<file path="src/rtl/lane_operand_buffer.sv">
// Per-lane operand buffer: credit-guarded FIFO between the VRF crossbar and one operand consumer.
// Optional zero-latency bypass when the FIFO is empty: define LANE_OPBUF_BYPASS_EN.
module lane_operand_buffer #(
  parameter int Depth     = 4,
  parameter int DataWidth = 64,
  parameter int LenWidth  = 16
) (
  input  logic                 clk_i,
  input  logic                 rst_ni,
  input  logic                 flush_i,
  input  logic                 cmd_valid_i,
  output logic                 cmd_ready_o,
  input  logic [LenWidth-1:0]  cmd_len_i,
  input  logic                 credit_take_i,
  output logic                 credit_avail_o,
  output logic                 credit_err_o,
  input  logic [DataWidth-1:0] operand_i,
  input  logic                 operand_valid_i,
  output logic [DataWidth-1:0] operand_o,
  output logic                 operand_valid_o,
  input  logic                 operand_ready_i,
  output logic                 operand_last_o
);
  localparam int CW = $clog2(Depth + 1);
  localparam int PW = $clog2(Depth);

  typedef enum logic {IDLE, ACTIVE} state_e;

  logic [DataWidth-1:0] mem [Depth];
  logic [PW-1:0]        wptr, rptr;
  logic [CW-1:0]        count, credits;
  logic [LenWidth-1:0]  remaining;
  state_e               state;
  logic                 drop_q;

  logic active, drop, empty, full, bypass;
  logic pop, pop_fifo, push_req, push, wr_ovf, take_ok, take_err;

  function automatic logic [PW-1:0] ptr_inc(input logic [PW-1:0] p);
    return (p == PW'(Depth - 1)) ? '0 : p + 1'b1;
  endfunction

  assign active = (state == ACTIVE);
  // Flush cycle plus the next one: covers a read granted just before the flush.
  assign drop   = flush_i | drop_q;
  assign empty  = (count == '0);
  assign full   = (count == CW'(Depth));

`ifdef LANE_OPBUF_BYPASS_EN
  assign bypass = active & empty & operand_valid_i & ~drop;
`else
  assign bypass = 1'b0;
`endif

  assign operand_valid_o = active & (~empty | bypass);
  assign operand_o       = !operand_valid_o ? '0 : (empty ? operand_i : mem[rptr]);
  assign operand_last_o  = operand_valid_o & (remaining == LenWidth'(1));
  assign cmd_ready_o     = ~active & ~flush_i;
  assign credit_avail_o  = (credits != '0);

  assign pop      = operand_valid_o & operand_ready_i & ~flush_i;
  assign pop_fifo = pop & ~empty;
  assign push_req = operand_valid_i & ~drop & ~(bypass & operand_ready_i);
  assign push     = push_req & (~full | pop_fifo);
  assign wr_ovf   = push_req & full & ~pop_fifo;
  assign take_ok  = credit_take_i & (credits != '0);
  assign take_err = credit_take_i & (credits == '0) & ~flush_i;

  always_ff @(posedge clk_i) begin
    if (push) mem[wptr] <= operand_i;
  end

  always_ff @(posedge clk_i or negedge rst_ni) begin
    if (!rst_ni) begin
      wptr  <= '0;
      rptr  <= '0;
      count <= '0;
    end else if (flush_i) begin
      wptr  <= '0;
      rptr  <= '0;
      count <= '0;
    end else begin
      if (push)     wptr <= ptr_inc(wptr);
      if (pop_fifo) rptr <= ptr_inc(rptr);
      case ({push, pop_fifo})
        2'b10:   count <= count + 1'b1;
        2'b01:   count <= count - 1'b1;
        default: count <= count;
      endcase
    end
  end

  always_ff @(posedge clk_i or negedge rst_ni) begin
    if (!rst_ni) begin
      credits      <= CW'(Depth);
      credit_err_o <= 1'b0;
      drop_q       <= 1'b0;
    end else begin
      drop_q <= flush_i;
      if (take_err | wr_ovf) credit_err_o <= 1'b1;
      if (flush_i) credits <= CW'(Depth);
      else begin
        case ({pop, take_ok})
          2'b10:   if (credits != CW'(Depth)) credits <= credits + 1'b1;
          2'b01:   credits <= credits - 1'b1;
          default: credits <= credits;
        endcase
      end
    end
  end

  always_ff @(posedge clk_i or negedge rst_ni) begin
    if (!rst_ni) begin
      state     <= IDLE;
      remaining <= '0;
    end else if (flush_i) begin
      state     <= IDLE;
      remaining <= '0;
    end else begin
      case (state)
        IDLE: if (cmd_valid_i && cmd_len_i != '0) begin
          remaining <= cmd_len_i;
          state     <= ACTIVE;
        end
        ACTIVE: if (pop) begin
          remaining <= remaining - 1'b1;
          if (remaining == LenWidth'(1)) state <= IDLE;
        end
        default: state <= IDLE;
      endcase
    end
  end
endmodule

</file>
<file path="config.mk">
export PLATFORM = asap7
export DESIGN_NAME = lane_operand_buffer
export DESIGN_NICKNAME = d
export VERILOG_FILES = /design/src/rtl/lane_operand_buffer.sv
export SDC_FILE = /design/constraint.sdc
export NUM_CORES = 1
export LEC_CHECK = 0
export BUFFER_PORTS_ARGS = -buffer_cell BUFx4_ASAP7_75t_R
export CAP_MARGIN = 40
export CORE_UTILIZATION = 54
export CORNER = BC
export CTS_CLUSTER_SIZE = 16
export DETAILED_ROUTE_END_ITERATION = 7
export PLACE_DENSITY = 0.78
export SKIP_CTS_REPAIR_TIMING = 1
export SLEW_MARGIN = 20
export SYNTH_ARGS = -nofsm -noshare
export SYNTH_HDL_FRONTEND = slang
export SYNTH_SLANG_ARGS = --single-unit
export TNS_END_PERCENT = 1
</file>
<file path="constraint.sdc">
# times in ps, capacitances in fF
create_clock -name clk_i -period 197 [get_ports clk_i]
set_input_delay 39.4 -clock clk_i [delete_from_list [all_inputs] [get_ports clk_i]]
set_output_delay 39.4 -clock clk_i [all_outputs]
set_load 2 [all_outputs]
</file>
* After elaboration in Yosys (flattened, before gate mapping)
Memory sizes are Yosys's and may differ from the RTL's. Index checks and enable logic that the tools add are counted. W data, S select, Z words.
Storage, ports and cells: bits in registers 29, latch bits 0, RAM bits 256, ROM bits 0, input port bits 87, word-level logic and storage cells 85, memories 1
Memories:
- mem | words 4, width 64, rd ports 1, clocked after memory_dff 0, wr ports 1, RTL line 29 | logic [DataWidth-1:0] mem [Depth];
Operators by class: $add $sub $neg 7, multipliers 0, div/mod/pow operators 0, $lt $le $gt $ge 0, equal/unequal tests 12, shifts and indexed selects 0, mux-type cells 24, bitwise logic cells 22, reduce and logical (&&, ||, !) cells 11
Operator list (number):
- $mux W64 | 2
- $mux W16 | 3
- $pmux W16 S2 | 1
- $eq A16 B1 Y1 const B | 1
- $reduce_bool A16 Y1 | 1
- $sub A16 B1 Y16 const B | 1
- $and A1 B1 Y1 | 13
- $mux W2 | 6
- $pmux W3 S2 | 2
- $mux W3 | 3
- $ne A3 B3 Y1 const B | 3
- $reduce_bool A3 Y1 | 3
- $eq A2 B2 Y1 const B | 4
- $add A3 B1 Y3 const B | 2
- $logic_not A3 Y1 | 2
- $mux W1 | 6
- $not A1 Y1 | 6
- $sub A3 B1 Y3 const B | 2
- $add A2 B1 Y2 const B | 2
- $eq A2 B1 Y1 const B | 2
- $reduce_and A2 Y1 | 2
- $reduce_bool A2 Y1 | 2
- $eq A3 B3 Y1 const B | 1
- $ne A3 B2 Y1 const B | 1
- 3 further kinds | 5

* Depth between registers and ports, before layout
Gate-level depths: netlist of run 1.
depth in word-level cells 11, mapped depth 10, mapped depth without buffers 8

* Worst setup path after synthesis of run 1
No wires, ideal clock.
kind register to register, start reg state, in the netlist active, end reg credits[2], setup time 14.7 ps, arrival 207.1 ps, required time 182.3 ps, path slack -24.9 ps, stages on the path, launching flop included 11, buffers on the path 2, period minus slack after synthesis 221.9 ps, cell sequence DFFASRHQNx1 BUFx6f OR2x2 BUFx6f NOR3x2 NOR2x1 INVx1 FAx1 XOR2x2 OR3x1 AO21x1
On the way: cells in the longest elaborated chain, start to end 6, elaborated cells between the ends (all ways) 10, classes of those cells eq/ne (3); mux (2); bitwise (3); reduce/logical (2)
Ends and longest elaborated chain:
- from (decl) | RTL line 33 | state_e state;
- from (signal assigned) | RTL line 114 | state <= IDLE;
- from (signal assigned) | RTL line 117 | state <= IDLE;
- from (signal assigned) | RTL line 123 | state <= ACTIVE;
- $and A1 B1 Y1 * | RTL line 55 | assign operand_valid_o = active & (~empty | bypass);
- $and A1 B1 Y1 * (2 in series) | RTL line 61 | assign pop = operand_valid_o & operand_ready_i & ~flush_i;
- $eq A2 B1 Y1 / $eq A2 B2 Y1 (equally long branches) | RTL line 103 | case ({pop, take_ok})
- $pmux W3 S2 (tied with other cells) | RTL line 103
- $mux W3 / $reduce_and A2 Y1 (equally long branches)
- to (signal assigned) | RTL line 101 | if (flush_i) credits <= CW'(Depth);
- to (signal assigned) | RTL line 104 | 2'b10: if (credits != CW'(Depth)) credits <= credits + 1'b1;
- to (signal assigned) | RTL line 105 | 2'b01: credits <= credits - 1'b1;
- to (decl) | RTL line 31 | logic [CW-1:0] count, credits;
Every way passes the cells marked *; elsewhere a longest branch is shown, timed or not. A chain may end at the register's enable or synchronous reset.

* Worst setup path in the final report of run 1
start reg rptr[0], end out operand_o[3]
On the way: cells in the longest elaborated chain, start to end 3
Ends and longest elaborated chain:
- from (decl) | RTL line 30 | logic [PW-1:0] wptr, rptr;
- from (signal assigned) | RTL line 84 | if (pop_fifo) rptr <= ptr_inc(rptr);
- $mem_v2 Z4 W64
- $mux W64 (2 in series) | RTL line 56 | assign operand_o = !operand_valid_o ? '0 : (empty ? operand_i : mem[rptr]);
- to (decl) | RTL line 19 | output logic [DataWidth-1:0] operand_o,
No other way between the ends.

==> results.json, run 1 <==
{
  "power_frac_clock": 0.272,
  "vias_per_cell": 6.92,
  "finalCritPeriodShare": 1.45,
  "die_h_um": 21.3,
  "critPathBufInv": 4,
  "cts.sinks": 285,
  "root_buffer": "BUFx4",
  "hold_viol_final": 0,
  "worstPathArrival_ps": 247,
  "leakage_nw": 175,
  "setup_tns_ps": -5982,
  "die_w_um": 21.3,
  "hp-class": "primary input to register",
  "r2r_slack_ps": -14,
  "routabilityCongestion": 0.556,
  "dpl_worst_slack_ps": -14.0,
  "p_seq_frac": 0.478,
  "crit_top_cell": "BUFx6f",
  "finalSetupViolCount": 223,
  "cts_buffers": 35,
  "grt_usage": 0.103,
  "synth-seq-cells": 285,
  "startpoint": "rptr[0]",
  "relSlewSlack": 0.680,
  "num_vias": 14500,
  "path_class": "register to output port",
  "endpoint": "operand_o[3]",
  "syn_inst": 1538,
  "num_rows": 71,
  "critPathCaptureType": "output port",
  "grt-ovfl-total": 0,
  "cts_tree": "built",
  "drt_iter0_drc": 286,
  "worstRegToRegCells": 9,
  "grt_max_degree": 39,
  "drt-total-wl_um": 4150,
  "crit_family": "buffers and inverters",
  "drive_gt1_frac": 0.499,
  "antenna_left": 0,
  "cp.depth": 7,
  "synth_cell_type_count": 41,
  "nNetsFinal": 2025,
  "maxSlewViolCount": 0,
  "n_antenna_cell": 0,
  "fin_util": 0.669,
  "grt_pass1_vias": 12900,
  "outcome": "finished, violations left",
  "port_buffers": 155,
  "start_util": 0.546,
  "wl_per_cell_um": 1.98,
  "yosysWarnings": 1,
  "syn-cell-area_um2": 202,
  "avgSynthCellArea_um2": 0.131,
  "area_growth_pct": 22.5,
  "p_total_mw": 6.52,
  "crit_path_cell_trace": "BUFx6f -> BUFx6f -> BUFx3 -> NAND2x1 -> OA211x2 -> OA21x2 -> BUFx4",
  "cts_max_level": 2,
  "slowest_delay_ps": 50,
  "hpwl_um": 2730,
  "die-area_um2": 455,
  "power.internal_mw": 4.83,
  "sw_frac_of_total": 0.260,
  "clkTransAtPathRegs_ps": 12,
  "r2r-end": "credits[2]",
  "p_comb_frac": 0.250,
  "ys_seq_area_frac": 0.424,
  "crit_path_max_fanout": 7,
  "r2r-start": "count[0]",
  "grt_first_pass_wirelength_um": 6250,
  "cp.required_ps": 158,
  "core_area_um2": 370,
  "timing.fmax_mhz": 3490,
  "rsz0062_at_grt": "yes",
  "fin_crit_ps": 286,
  "worst_pin_slew_ps": 102,
  "startpoint_type": "register",
  "clkLatencyLatePin_ps": 70,
  "ios": 156,
  "fin_skew_ps": 4.89,
  "switchingPower_mw": 1.69,
  "setup_slack_ps": -89.2,
  "power_density_mw_per_mm2": 26400,
  "hold_slack_ps": 4.81,
  "violations": "setup timing",
  "drc_errors": 0,
  "ir_drop_mv": 7.52,
  "crit_path_top_delay_cell": "DFFASRHQNx1",
  "cap_violations": 0,
  "cts_buffer_depth": 3,
  "drt_pre_antenna_iters": 4
}
## layer usage
metal	GRT usage	wire, µm	vias to the layer above
M1	-	-	5882
M3	0.208	2070	787
M5	0.0258	119	0
M6	0	0	0
M4	0.0274	375	130
M2	0.240	1590	7715
M7	0	0	-
## synthesized netlist by cell type (all sizes together)
| master | instances | area [µm²] |
|---|---|---|
| AND4 | 9 | 0.948 |
| INV | 151 | 6.62 |
| OAI21 | 11 | 1.28 |
| FA | 1 | 0.204 |
| AOI22 | 3 | 0.437 |
| OR4 | 7 | 0.714 |
| NAND2 | 137 | 12.0 |
| AND5 | 3 | 0.350 |
| DFFASRHQN | 29 | 11.0 |
| TIEHI | 1 | 0.0437 |
| NAND3 | 2 | 0.321 |
| AO21 | 272 | 26.2 |
| AOI211 | 2 | 0.350 |
| OR3 | 12 | 1.05 |
| AO211 | 2 | 0.467 |
| NOR2 | 193 | 16.9 |
| XOR2 | 1 | 0.160 |
| BUF | 118 | 13.2 |
| AND3 | 12 | 1.08 |
| OA211 | 130 | 15.2 |
| AO221 | 1 | 0.146 |
| OA21 | 75 | 7.65 |
| AND2 | 81 | 7.09 |
| AO32 | 9 | 1.05 |
| OAI22 | 2 | 0.292 |
| AO22 | 9 | 1.22 |
| NOR3 | 1 | 0.292 |
| OR2 | 1 | 0.0875 |
| AOI21 | 5 | 0.583 |
| DFFHQN | 256 | 74.6 |
| XNOR2 | 2 | 0.321 |
## final cells by class
class | count | area (µm²)
repair buffers | 452 | 44.9
flip-flops and latches | 285 | 85.6
fillers | 1885 | 122
clock inverters | 2 | 0.146
well taps | 142 | 4.14
clock buffers | 52 | 7.90
multi-input cells | 983 | 96.7
tie cells | 29 | 1.27
inverters | 151 | 6.63
## cell families (layout without fill, tap and decap cells)
group,Yosys count,after routing,synth area share
adders and majority gates,1,1,0.00101
AOI/OAI and AO/OA,521,521,0.271
buffers and inverters,269,657,0.0983
and+or+nand+nor,458,458,0.202
xor gates and xnor gates,3,3,0.00238
DFF,285,285,0.424
other,1,29,0.000217
## power groups by stage
| stage | clock network [mW] | logic, mW | registers (mW) |
|---|---|---|---|
| after CTS | 1.78 | 1.53 | 3.12 |
| after global placement | 0 | 1.51 | 3.17 |
| after floorplan | 0 | 1.25 | 3.16 |
| after global routing | 1.86 | 1.70 | 3.14 |
| after detailed placement | 0 | 1.53 | 3.18 |
| final | 1.77 | 1.63 | 3.12 |
## how the worst min path moves through the flow
stage                        startpoint             to  slack, ps  cells after the start
after floorplan                  rst_ni     credits[2]         14                      0
after global placement     remaining[3]   remaining[3]         41                      1
after detailed placement   remaining[3]   remaining[3]         41                      1
after CTS                        rst_ni  remaining[15]        -24                      1
after global routing      operand_i[26]     mem[1][26]       0.02                      3
final                     operand_i[47]     mem[1][47]          5                      3
## placed cells by master, fill, tap and decap left out, drive strengths merged
| cell type | netlist | layout |
|---|---|---|
| DFFASRHQN | 29 | 29 |
| DFFHQN | 256 | 256 |
| XNOR2 | 2 | 2 |
| TIEHI | 1 | 29 |
| INV | 151 | 153 |
| AO211 | 2 | 2 |
| AO221 | 1 | 1 |
| FA | 1 | 1 |
| AND2 | 81 | 81 |
| NAND3 | 2 | 2 |
| AO21 | 272 | 272 |
| NOR3 | 1 | 1 |
| AOI211 | 2 | 2 |
| OR3 | 12 | 12 |
| OAI21 | 11 | 11 |
| NAND2 | 137 | 137 |
| AO22 | 9 | 9 |
| OA21 | 75 | 75 |
| BUF | 118 | 504 |
| AND5 | 3 | 3 |
| AOI22 | 3 | 3 |
| OR2 | 1 | 1 |
| AND4 | 9 | 9 |
| AO32 | 9 | 9 |
| NOR2 | 193 | 193 |
| AND3 | 12 | 12 |
| OAI22 | 2 | 2 |
| XOR2 | 1 | 1 |
| OA211 | 130 | 130 |
| OR4 | 7 | 7 |
| AOI21 | 5 | 5 |
## metrics by stage
step | instances | instance area (µm²)
final | 2096 | 247
after detailed placement | 1866 | 224
after global placement | 1866 | 224
after CTS | 1920 | 232
after global routing | 2096 | 247
after floorplan | 1566 | 203
## flip-flops by register name, summed over array words and instances (netlist names)
| name | cells |
|---|---|
| active | 1 |
| count | 3 |
| credit_err_o | 1 |
| credits | 3 |
| drop_q | 1 |
| mem | 256 |
| remaining | 16 |
| rptr | 2 |
| wptr | 2 |
## worst reg2reg max path: stages, from the launching register on
cell,delay (ps)
DFFASRHQNx1,50
AND3x4,27
BUFx6f,14
NOR3x2,12
NOR2x1,12
INVx1,10
FAx1,18
XOR2x2,30
OR3x1,12
AO21x1,14
No activity file was read; power rests on OpenSTA's default activity.
==> run 2, diff against run 1 <==
--- a/config.mk
+++ b/config.mk
@@ -7,11 +7,11 @@
 export LEC_CHECK = 0
 export BUFFER_PORTS_ARGS = -buffer_cell BUFx4_ASAP7_75t_R
 export CAP_MARGIN = 40
-export CORE_UTILIZATION = 54
+export CORE_UTILIZATION = 49
 export CORNER = BC
 export CTS_CLUSTER_SIZE = 16
 export DETAILED_ROUTE_END_ITERATION = 7
-export PLACE_DENSITY = 0.78
+export PLACE_DENSITY = 0.72
 export SKIP_CTS_REPAIR_TIMING = 1
 export SLEW_MARGIN = 20
 export SYNTH_ARGS = -nofsm -noshare
==> run 2 against run 1 <==
  * The run still ends with setup timing unresolved
  * Wire length grew 7.6%
  * Design area grew 1.9%
  * Final cell count grew 0.76%
  * Via count grew 2.6%
  * Clock power grew 3%
  * Critical path depth shrank 3
  * Flip-flop and latch count is the same
  * Setup slack lost 0.76 ps
  * Global-route usage shrank 0.73 points
  * Sequential power is essentially flat
  * Utilization shrank 4.6 points
  * Combinational power is essentially flat
  * Highest routed layer unchanged
==> results.json, run 2 (synthesis results as in run 1) <==
{
  "port_buffers": 155,
  "worstRegToRegCells": 9,
  "dp_cells": 1882,
  "cap_violations": 0,
  "finalCritPeriodShare": 1.46,
  "drt_iter0_drc": 380,
  "hp-class": "primary input to register",
  "largest_reg_flops": 256,
  "rsz0062_at_grt": "yes",
  "grt_first_pass_wirelength_um": 6320,
  "outcome": "finished, violations left",
  "antenna_left": 0,
  "path_class": "register to output port",
  "hold_viol_final": 0,
  "cts_buffer_depth": 3,
  "core_area_um2": 405,
  "die-area_um2": 497,
  "cts.sinks": 285,
  "vias_per_cell": 7.05,
  "placed_area_um2": 225,
  "grt-ovfl-total": 0,
  "reg_top3": "mem: 256 flops, remaining: 16 flops",
  "worst_pin_slew_ps": 98.0,
  "power_density_mw_per_mm2": 26200,
  "nNetsFinal": 2031,
  "timing.fmax_mhz": 3480,
  "leakage_nw": 185,
  "root_buffer": "BUFx4",
  "cts_max_level": 2,
  "crit_path_max_fanout": 29,
  "clkTransAtPathRegs_ps": 13,
  "cts_tree": "built",
  "dpl_worst_slack_ps": -16.0,
  "finalNonFillerCells": 2112,
  "num_vias": 14900,
  "wl_per_cell_um": 2.12,
  "cp.required_ps": 158,
  "fin_crit_ps": 287,
  "drc_errors": 0,
  "crit_path_top_delay_cell": "DFFASRHQNx1",
  "drt-total-wl_um": 4470,
  "drt_pre_antenna_iters": 4,
  "cts_buffers": 35,
  "hpwl_um": 2770,
  "grt_usage": 0.0955,
  "whs_path_depth": 4,
  "final_cell_mix": "256 x DFFHQNx1, 191 x NOR2x1, 162 x AO21x2",
  "grt_pass1_vias": 12800,
  "clkLatencyLatePin_ps": 72,
  "fin_area_um2": 252,
  "fin_util": 0.623,
  "violations": "setup timing",
  "ir_drop_mv": 8.20,
  "finalSetupViolCount": 322,
  "n_fill_cell": 2086,
  "area_growth_pct": 24.8,
  "regMostFlops": "mem",
  "worstPathArrival_ps": 248,
  "maxSlewViolCount": 0,
  "multiInputGateArea_um2": 96.9,
  "setup_slack_ps": -90.0,
  "critPathCaptureType": "output port",
  "start_util": 0.499,
  "relSlewSlack": 0.694,
  "crit_path_cell_trace": "BUFx4f -> OA211x2 -> OA21x2 -> BUFx4",
  "final_common_cell": "DFFHQNx1",
  "routabilityCongestion": 0.542,
  "die_h_um": 22.3,
  "drive_gt1_frac": 0.504,
  "num_rows": 74,
  "die_w_um": 22.3,
  "slowest_delay_ps": 53,
  "n_antenna_cell": 0,
  "fin_skew_ps": 4.79,
  "ios": 156,
  "register_area_um2": 85.6,
  "grt_max_degree": 37,
  "startpoint_type": "register",
  "setup_tns_ps": -8069
}
run 2: cell types whose count changed in the layout (fill, tap and decap cells not counted), moves of 2 or more:
cell,delta
BUFx4f,+23
AND2x4,+2
BUFx2,-13
NAND2x2,+3
NAND2x1,-3
BUFx8,-2
BUFx3,+6
BUFx4,-29
BUFx12f,+12
AND2x2,-2
BUFx6f,+13
run 2: stage by stage:
stage / power (mW) / hold slack [ps]
floorplan: 4.41 / 13.6
global placement: 4.68 / 41.0
detailed placement: 4.70 / 41.2
CTS: 6.48 / -26.0
global route: 6.79 / 3.14
finish: 6.60 / 9.92
run 2: worst max-delay path: cells and delay by family (launching register included):
kind	cells	cell delay, ps
AO/OA/AOI/OAI	2	61
flip-flops	1	53
buffers and inverters	2	46
run 2: layer usage:
| layer | track usage | vias to the layer above | wire length, µm |
|---|---|---|---|
| M1 | - | 5898 | - |
| M2 | 0.228 | 8015 | 1770 |
| M3 | 0.187 | 839 | 2130 |
| M4 | 0.0267 | 140 | 431 |
| M5 | 0.0244 | 0 | 141 |
| M6 | 0 | 0 | 0 |
| M7 | 0 | - | 0 |
run 2: final timing paths:
path                                 endpoint     startpoint  slack (ps)
min in group asynchronous        remaining[8]         rst_ni          12
worst max register to register     credits[2]       count[0]         -20
max in group asynchronous          credits[2]         rst_ni         139
worst min register to register   remaining[3]   remaining[3]          42
worst min-delay path            remaining[10]  cmd_len_i[10]          10
worst max-delay path            operand_o[62]        rptr[1]         -90
run 2: final cells by class:
cell class / instances / share of cell area
clock buffers: 56 / 0.0325
clock inverters: 2 / 0.000579
inverters: 151 / 0.0264
multi-input cells: 983 / 0.385
flip-flops and latches: 285 / 0.340
well taps: 148 / 0.0171
tie cells: 29 / 0.00503
repair buffers: 458 / 0.194
run 2: power by group:
| part | switching, mW | internal, mW | leakage (nW) |
|---|---|---|---|
| clock | 0.794 | 1.03 | 6.96 |
| sequential | 0.318 | 2.80 | 41.7 |
| combinational | 0.615 | 1.04 | 136 |
| total | 1.73 | 4.87 | 185 |
==> run 3, diff against run 2 <==
--- a/config.mk
+++ b/config.mk
@@ -11,7 +11,7 @@
 export CORNER = BC
 export CTS_CLUSTER_SIZE = 16
 export DETAILED_ROUTE_END_ITERATION = 7
-export PLACE_DENSITY = 0.72
+export PLACE_DENSITY = 0.7
 export SKIP_CTS_REPAIR_TIMING = 1
 export SLEW_MARGIN = 20
 export SYNTH_ARGS = -nofsm -noshare
==> run 3 against run 2 <==
  * Critical endpoint is now operand_o[39]
  * The run still ends with setup timing unresolved
  * Register-to-register slack better by 2 ps
  * Via count down 2.1%
  * Highest routed layer is now M6
  * Final cell count down 0.57%
  * First-iteration DRC count down 19%
  * Combinational power about the same
  * Wire length down 4.0%
  * Non-clock buffer count down 17
  * Setup slack worse by 0.87 ps
  * Clock-buffer cell count up 4
==> results.json, run 3 (synthesis results as in run 1) <==
{
  "cts_max_level": 2,
  "cp.required_ps": 158,
  "endpoint": "operand_o[39]",
  "power_frac_clock": 0.281,
  "num_rows": 74,
  "power.internal_mw": 4.87,
  "port_buffers": 155,
  "drt_iter0_drc": 309,
  "rsz0062_at_grt": "yes",
  "reg_top3": "mem: 256 flops, remaining: 16 flops",
  "worstRegToRegCells": 8,
  "p_comb_frac": 0.246,
  "register_area_um2": 85.6,
  "hp-class": "primary input to register",
  "final_cell_mix": "256 x DFFHQNx1, 190 x NOR2x1, 162 x AO21x2",
  "outcome": "finished, violations left",
  "regMostFlops": "mem",
  "vias_per_cell": 6.94,
  "setup_tns_ps": -8237,
  "n_antenna_cell": 0,
  "grt_usage": 0.0963,
  "wl_per_cell_um": 2.04,
  "die_w_um": 22.3,
  "timing.fmax_mhz": 3470,
  "dpl_worst_slack_ps": -19.9,
  "final_common_cell": "DFFHQNx1",
  "hold_viol_final": 0,
  "multiInputGateArea_um2": 96.9,
  "worst_pin_slew_ps": 97.5,
  "largest_reg_flops": 256,
  "cts_buffer_depth": 3,
  "finalSetupViolCount": 323,
  "hpwl_um": 2750,
  "m2_length_um": 1770,
  "core_area_um2": 405,
  "drc_errors": 0,
  "drive_gt1_frac": 0.499,
  "worstPathArrival_ps": 248,
  "placed_area_um2": 225,
  "area_growth_pct": 23.0,
  "cts_tree": "built",
  "maxSlewViolCount": 0,
  "relSlewSlack": 0.695,
  "r2r_slack_ps": -18,
  "grt_pass1_vias": 12900,
  "die_h_um": 22.3,
  "nNetsFinal": 2015,
  "r2r-start": "count[1]",
  "cts_buffers": 36,
  "violations": "setup timing",
  "crit_path_max_fanout": 29,
  "grt_max_degree": 37,
  "grt_first_pass_wirelength_um": 6380,
  "finalCritPeriodShare": 1.46,
  "sw_frac_of_total": 0.261,
  "grt-ovfl-total": 0,
  "dr_wl_m4_um": 366,
  "clkTransAtPathRegs_ps": 12,
  "antenna_left": 0,
  "die-area_um2": 497,
  "ir_drop_mv": 9.31,
  "startpoint": "count[1]",
  "cts.sinks": 285,
  "num_vias": 14600,
  "m3_length_um": 2010,
  "p_seq_frac": 0.474,
  "fin_area_um2": 248,
  "drt_pre_antenna_iters": 4,
  "power_density_mw_per_mm2": 26500,
  "critPathCaptureType": "output port",
  "setup_slack_ps": -90.9,
  "root_buffer": "BUFx4",
  "path_class": "register to output port",
  "cap_violations": 0,
  "clkLatencyLatePin_ps": 72,
  "ios": 156,
  "routabilityCongestion": 0.550,
  "fin_crit_ps": 288,
  "fin_skew_ps": 4.99,
  "n_fill_cell": 2088,
  "leakage_nw": 177,
  "start_util": 0.499,
  "startpoint_type": "register",
  "switchingPower_mw": 1.72,
  "r2r-end": "mem[1][21]",
  "p_total_mw": 6.59,
  "drt-total-wl_um": 4290
}
run 3: changes by cell type in the layout (fill, tap and decap cells not counted), sizes merged:
cell | before | now
BUF | 514 | 501
INV | 153 | 154
run 3: layer usage:
metal	up-vias	global-route usage	part of all wire
M7	-	0	0
M4	146	0.0241	0.085
M6	0	0	0.0012
M3	753	0.183	0.47
M1	5870	-	-
M5	2	0.0301	0.034
M2	7808	0.234	0.41
run 3: critical path, stage by stage (launching register included):
cell	delay, ps
DFFASRHQNx1	50
AND3x4	31
NOR2x2	14
BUFx12f	17
OA21x2	24
BUFx4	18
run 3: worst min path at each step:
| stage | from | end | depth (start not counted) |
|---|---|---|---|
| floorplan | rst_ni | credits[2] | 0 |
| global placement | remaining[3] | remaining[3] | 1 |
| detailed placement | remaining[3] | remaining[3] | 1 |
| CTS | rst_ni | remaining[4] | 1 |
| global route | cmd_len_i[7] | remaining[7] | 5 |
| finish | cmd_len_i[7] | remaining[7] | 5 |
run 3: layout make-up:
cell class              instances  area share
clock buffers                  60      0.0340
clock inverters                 3    0.000822
inverters                     151      0.0268
multi-input cells             983       0.390
flip-flops and latches        285       0.345
well taps                     148      0.0174
tie cells                      29     0.00511
repair buffers                441       0.181
run 3: per-stage QoR:
| stage | hold WS, ps | util | cells |
|---|---|---|---|
| 2_1_floorplan | 13.6 | - | 1566 |
| 3_3_place_gp | 40.5 | 0.557 | 1881 |
| 3_5_place_dp | 41.5 | 0.557 | 1881 |
| 4_1_cts | -26.4 | 0.579 | 1944 |
| 5_1_grt | 4.29 | 0.613 | 2100 |
| 6_report | 9.56 | 0.613 | 2100 |
run 3: power by group through the flow:
stage | Combinational [mW] | Sequential, mW | Clock (mW)
floorplan | 1.25 | 3.16 | 0
global placement | 1.50 | 3.18 | 0
detailed placement | 1.52 | 3.18 | 0
CTS | 1.52 | 3.12 | 1.87
global route | 1.70 | 3.14 | 1.95
finish | 1.62 | 3.12 | 1.85
